### src/rtl/param_updown_counter.sv
`default_nettype none
// ============================================================================
// Module   : param_updown_counter
// Purpose  : Prescaled up/down counter with load, wrap/saturate bounds,
//            terminal-count flag and registered bound-event pulse.
// Option   : COUNTER_OVF_STICKY_EN adds ovf_sticky / ovf_clr.
// Revision : 1.0 - initial release
// ============================================================================
module param_updown_counter #(
  parameter int MAX_COUNT = 255,
  parameter int PRESCALE  = 1,
  parameter int RESET_VAL = 0,
  localparam int W = ($clog2(MAX_COUNT + 1) < 1) ? 1 : $clog2(MAX_COUNT + 1)
) (
  input  logic         clk,
  input  logic         rst_n,
  input  logic         en,
  input  logic         up_dn,
  input  logic         load,
  input  logic [W-1:0] load_val,
  input  logic         sat_mode,
  output logic [W-1:0] count,
  output logic         tc,
`ifdef COUNTER_OVF_STICKY_EN
  output logic         bound_evt,
  input  logic         ovf_clr,
  output logic         ovf_sticky
`else
  output logic         bound_evt
`endif
);

  localparam int            c_pw       = (PRESCALE > 1) ? $clog2(PRESCALE) : 1;
  localparam logic [W-1:0]  c_max      = W'(MAX_COUNT);
  localparam logic [W-1:0]  c_reset    = W'(RESET_VAL);
  localparam logic [c_pw-1:0] c_pre_last = c_pw'(PRESCALE - 1);

  logic [W-1:0]    count_q, count_d;
  logic [c_pw-1:0] pre_q, pre_d;
  logic            bevt_q, bevt_d;
  logic            w_step;
  logic            w_at_bound;

  assign w_at_bound = up_dn ? (count_q == c_max) : (count_q == '0);
  assign w_step     = en && !load && (pre_q == c_pre_last);

  always_comb begin
    count_d = count_q;
    pre_d   = pre_q;
    bevt_d  = 1'b0;
    if (load) begin
      count_d = (load_val > c_max) ? c_max : load_val;
      pre_d   = '0;
    end else if (en) begin
      pre_d = (pre_q == c_pre_last) ? '0 : pre_q + 1'b1;
      if (w_step) begin
        bevt_d = w_at_bound;
        // At a bound: saturate holds, wrap jumps to the opposite bound
        if (w_at_bound) begin
          count_d = sat_mode ? count_q : (up_dn ? '0 : c_max);
        end else begin
          count_d = up_dn ? count_q + 1'b1 : count_q - 1'b1;
        end
      end
    end
  end

  always_ff @(posedge clk or negedge rst_n) begin
    if (!rst_n) begin
      count_q <= c_reset;
      pre_q   <= '0;
      bevt_q  <= 1'b0;
    end else begin
      count_q <= count_d;
      pre_q   <= pre_d;
      bevt_q  <= bevt_d;
    end
  end

  assign count     = count_q;
  assign tc        = w_at_bound;
  assign bound_evt = bevt_q;

`ifdef COUNTER_OVF_STICKY_EN
  logic ovf_q;

  // A new bound event beats a simultaneous clear
  always_ff @(posedge clk or negedge rst_n) begin
    if (!rst_n) begin
      ovf_q <= 1'b0;
    end else if (bevt_d) begin
      ovf_q <= 1'b1;
    end else if (ovf_clr) begin
      ovf_q <= 1'b0;
    end
  end

  assign ovf_sticky = ovf_q;
`endif

endmodule
`default_nettype wire
### config.mk
export PLATFORM = asap7
export DESIGN_NAME = param_updown_counter
export DESIGN_NICKNAME = d
export VERILOG_FILES = /design/src/rtl/param_updown_counter.sv
export SDC_FILE = /design/constraint.sdc
export NUM_CORES = 1
export LEC_CHECK = 0
export ABC_AREA = 1
export BUFFER_PORTS_ARGS = -buffer_cell BUFx2_ASAP7_75t_R
export CORE_UTILIZATION = 40
export CORNER = TC
export DETAILED_ROUTE_END_ITERATION = 7
export SLEW_MARGIN = 25
export SYNTH_ARGS = -nofsm -noshare
export SYNTH_HDL_FRONTEND = slang
export SYNTH_SLANG_ARGS = --single-unit
### constraint.sdc
# times in ps, capacitances in fF
create_clock -name clk -period 780 [get_ports clk]
set_input_delay 78 -clock clk [delete_from_list [all_inputs] [get_ports clk]]
set_output_delay 78 -clock clk [all_outputs]
set_load 2 [all_outputs]
==> results_dict.tcl, run 1 <==
set metrics [dict create \
    final_max_slew_viol_count 0 \
    cts_tree "built" \
    cp-end-kind "primary output" \
    via_count 1097 \
    core.rowCount 23 \
    die_x_um 8.34 \
    ys_ff_latch 9 \
    timing.fmax_mhz 2790 \
    track_usage 0.0554 \
    yosys_warnings 1 \
    first_iter_violations 1 \
    die_height_um 8.34 \
    overflow 0 \
    startpoint "count[2]" \
    synthArstFlopShare 1.00 \
    max_cap_violations 0 \
    gp_congestion 0.465 \
    clock-root-buffer "BUFx2" \
    design.core.area_um2 38.9 \
    seq_area_frac_synth 0.212 \
    insertion_delay_ps 39 \
    crit_chain "NAND2x2, NOR2x2, INVx1, NOR2x1, NOR2x1, INVx1, BUFx2" \
    routed_wl_um 284 \
    syn_to_final_growth_pct 17.4 \
    cp_top_family "flip-flops" \
    synthCells 133 \
    fin_crit_sh 0.460 \
    hold_class "in -> async" \
    r2r-end "count[1]" \
    die_area_um2 69.5 \
    reg2reg_slack_ps 467 \
    grt_pass1_wl_um 473 \
    cp.required_ps 702 \
    critPathBufInv 3 \
    route.detailed.drc 0 \
    wl_m4_um 18 \
    tightestPinTransition_ps 116 \
    cts_hold_buf 0 \
    crit_path_start_kind "flip-flop" \
    grt_max_degree 16 \
    crit_slowest_cell "DFFASRHQNx1" \
    htreeDepth 1 \
    run_status "complete, no violations" \
    cts_resized 0 \
    synthDistinctLibCells 27 \
    ff2ff_path_depth 7 \
    powerDensity_nw_per_um2 3430 \
    synthFlopType "DFFASRHQNx1" \
    ant_nets 0 \
    nets 178 \
    grt_pass1_vias 1125 \
    rsz0062_at_grt "false" \
    slew-limit-headroom 0.638 \
    cts_buffers 3 \
    drive_gt1_frac 0.370 \
    cellLeakagePower_nw 11.8 \
    avgViaCountPerCell 5.27 \
    min_period_ps 359 \
    crit_cells 7 \
    fin_tns_setup_ps 0 \
    cts_setup_buffers 0 \
    finalPower_uw 64.6 \
    wl_per_cell_um 1.37 \
    cts_sinks 9 \
    ir_drop_mv 0.730 \
    skew_ps 2.75 \
    hold_violations 0 \
    arrival_ps 281 \
    crit-reg2reg-launch "count[2]" \
    critPathMaxStageDelay_ps 106 \
    io_pins 24 \
    netlist_area_um2 16.1 \
    setup_viol_count_final 0 \
    endpoint "tc" \
    wl_m3_um 140 \
    critical_path_class "reg -> out" \
    antenna_cells 0 \
    avgSynthCellArea_um2 0.121 \
    port_buffers 23 \
    hpwl_um 235 \
    start_util 0.413 \
    m2_length_um 110 \
    path_clk_slew_ps 20 \
    dr.pass1.iters 3 \
    clk_path_buf_depth 2 \
    worstPathMaxFanout 9 \
]
==> stage by stage <==
stage                     instances  hold slack [ps]  cell area [µm²]  utilization  worst slack, ps
after global routing            208             33.1             18.9        0.485              410
after CTS                       208             33.7             18.9        0.485              419
after floorplan                 141             56.8             16.4            -              507
after global placement          204             79.3             18.6        0.478              460
final                           208             33.3             18.9        0.485              421
after detailed placement        204             79.5             18.6        0.478              458
==> cell usage after synthesis (4+ instances only) <==
library cell	number	area [µm²]
NAND2x2	4	0.583
NOR2x2	6	0.875
AOI21x1	11	1.28
NOR2x1	11	0.962
AND2x2	7	0.612
DFFASRHQNx1	9	3.41
XOR2x2	8	1.28
OAI21x1	13	1.52
NAND2x1	18	1.57
INVx1	21	0.919
==> routing by layer <==
layer | up-vias | track usage | share of wire
M4 | 18 | 0.0181 | 0.063
M3 | 39 | 0.114 | 0.49
M1 | 450 | - | -
M7 | - | 0 | 0
M2 | 590 | 0.116 | 0.39
M5 | 0 | 0.0210 | 0.053
M6 | 0 | 0 | 0
==> power by group <==
part	leakage, nW	internal [mW]	switching, mW	total (mW)
Sequential	1.55	0.0135	0.00587	0.0194
Combinational	9.95	0.0159	0.0192	0.0351
Clock	0.273	0.00518	0.00500	0.0102
==> layout make-up <==
type                            instances  area, µm²
Sequential cell                         9       3.41
Multi-Input combinational cell         93       10.6
Clock buffer                            4      0.292
Tap cell                               46       1.34
Timing Repair Buffer                   23       1.68
Tie cell                                9      0.394
Fill cell                             217       20.0
Inverter                               24       1.11
==> registers in the layout, indices dropped and copies added, names as in the netlist <==
name / cells
count: 8
bound_evt: 1
==> layout by cell type, fill, tap and decap left out <==
cell type    Yosys  final
AND3x1           2      2
DFFASRHQNx1      9      9
NOR2x2           6      6
OR2x2            2      2
AND2x2           7      7
NAND2x1         18     18
INVx3            1      1
FAx1             1      1
NOR2x1          11     11
NAND2x2          4      4
AOI21x1         11     11
TIEHIx1          1      9
INVx1           21     21
INVx2            2      2
OAI21x1         13     13
OA21x2           1      1
BUFx2            1     27
XOR2x2           8      8
AOI211x1         1      1
OAI22x1          1      1
XNOR2x2          2      2
NAND3x1          2      2
AO21x1           2      2
NOR3x1           1      1
==> cell families after synthesis <==
kind of cell / count (synthesis) / synth area share
XOR/XNOR: 10 / 0.0998
flip-flops: 9 / 0.212
other: 1 / 0.00272
adder cells (fa/ha/maj): 1 / 0.0127
buffers and inverters: 30 / 0.123
AO/OA/AOI/OAI: 29 / 0.211
AND/OR/NAND/NOR: 53 / 0.338
==> worst min path at each step <==
stage	depth (start not counted)	startpoint	slack [ps]	endpoint
final	1	rst_n	33	count[5]
after detailed placement	1	count[3]	79	count[3]
after global placement	1	count[3]	79	count[3]
after CTS	1	rst_n	34	count[6]
after global routing	1	rst_n	33	count[5]
after floorplan	0	rst_n	57	bound_evt
(Power assumes the default switching activity.)
==> run 2: changes to the inputs <==
clock period = 315 ps   (was 780 ps; I/O delays follow)
==> results_dict.tcl, run 2 (same netlist as run 1, synthesis figures left out) <==
set metrics [dict create \
    cp-end-kind "primary output" \
    nets 183 \
    rsz0062_at_grt "false" \
    powerDensity_nw_per_um2 8470 \
    timing.fmax_mhz 3380 \
    tightestPinTransition_ps 94.5 \
    dr.pass1.iters 2 \
    syn_to_final_growth_pct 20.1 \
    clock-root-buffer "BUFx2" \
    die_height_um 8.34 \
    seqPwrFrac 0.282 \
    io_pins 24 \
    insertion_delay_ps 39 \
    switching_share 0.461 \
    ff2ff_path_depth 7 \
    cts_sinks 9 \
    hpwl_um 254 \
    track_usage 0.0600 \
    via_count 1115 \
    crit_slowest_cell "DFFASRHQNx1" \
    final_max_slew_viol_count 0 \
    max_cap_violations 0 \
    placed_cells 208 \
    htreeDepth 1 \
    skew_ps 2.29 \
    cts_buffers 3 \
    die_x_um 8.34 \
    hold_violations 0 \
    final_cells 213 \
    cp.required_ps 284 \
    port_buffers 23 \
    route.detailed.drc 0 \
    cts_tree "built" \
    path_clk_slew_ps 19 \
    p_comb_frac 0.564 \
    routed_wl_um 301 \
    hold_class "in -> async" \
    reg2reg_slack_ps 29 \
    grt_max_degree 16 \
    design.core.area_um2 38.9 \
    crit_chain "NAND2x2, NOR2x2, INVx1, NOR2x1, NOR2x1, INVx1, BUFx2" \
    r2r-end "count[4]" \
    fin_tns_setup_ps 0 \
    slew-limit-headroom 0.705 \
    overflow 0 \
    worstPathMaxFanout 6 \
    arrival_ps 264 \
    min_period_ps 296 \
    start_util 0.413 \
    crit_path_start_kind "flip-flop" \
    hold-worst-slack_ps 3.04 \
    power_switching_uw 75.2 \
    critical_path_class "reg -> out" \
    place_area_um2 18.9 \
    critPathMaxStageDelay_ps 89 \
    ant_nets 0 \
    final_cell_mix "28 x BUFx2, 21 x INVx1, 18 x NAND2x1" \
    clkPwrFrac 0.154 \
    setup_viol_count_final 0 \
    run_status "complete, no violations" \
    wl_per_cell_um 1.41 \
    grt_pass1_wl_um 513 \
    finalInstanceArea_um2 19.3 \
    avgViaCountPerCell 5.23 \
    internal-power_uw 88.1 \
    ir_drop_mv 1.79 \
    drive_gt1_frac 0.389 \
    antenna_cells 0 \
    fin_crit_sh 0.939 \
    die_area_um2 69.5 \
    clk_path_buf_depth 2 \
    layout_commonest_cell "BUFx2" \
    crit-reg2reg-launch "count[3]" \
    largest_reg_flops 8 \
    grt_pass1_vias 1170 \
    gp_congestion 0.471 \
    first_iter_violations 20 \
    cellLeakagePower_nw 12.3 \
    core.rowCount 23 \
]
-- run 2: critical path: cells and delay by family (launching register included) --
family / cells / cell delay (ps)
DFF: 1 / 89
buffers and inverters: 3 / 45
and+or+nand+nor: 4 / 90
-- run 2: layout make-up --
cell class / count / area, µm²
repair buffers: 28 / 2.10
tie cells: 9 / 0.394
multi-input cells: 93 / 10.6
well taps: 46 / 1.34
fillers: 239 / 19.6
clock buffers: 4 / 0.292
inverters: 24 / 1.11
flip-flops and latches: 9 / 3.41
-- run 2: metal layers --
metal	wire, µm	track usage
M2	114	0.128
M3	149	0.123
M4	23	0.0194
M5	13	0.0210
M6	0	0
M7	0	0
-- run 2: stage by stage --
step,setup slack [ps],util,total power [mW]
6_report,19.1,0.496,0.163
5_1_grt,3.73,0.496,0.171
4_1_cts,16.2,0.496,0.165
3_5_place_dp,24.7,0.487,0.140
3_3_place_gp,29.2,0.487,0.139
2_1_floorplan,41.6,-,0.127
-- run 2: power groups by stage --
stage	Clock [mW]	Combinational, mW	Sequential (mW)
4_1_cts	0.0254	0.0932	0.0462
3_5_place_dp	0	0.0926	0.0469
6_report	0.0251	0.0921	0.0461
2_1_floorplan	0	0.0862	0.0407
5_1_grt	0.0272	0.0974	0.0468
3_3_place_gp	0	0.0920	0.0468
-- run 2: worst max path at each step --
| stage | startpoint | endpoint | cells after the start |
|---|---|---|---|
| floorplan | count[0] | count[1] | 9 |
| global placement | count[3] | count[1] | 7 |
| detailed placement | count[3] | count[1] | 7 |
| CTS | count[3] | tc | 7 |
| global route | count[3] | tc | 7 |
| finish | count[3] | tc | 7 |
-- run 2: timing repair --
item | CTS | global route
hold buffers | 1 | 0
setup buffers | 0 | 0
endpoints found under the hold margin | 9 | 0
gates resized for setup | 0 | 0
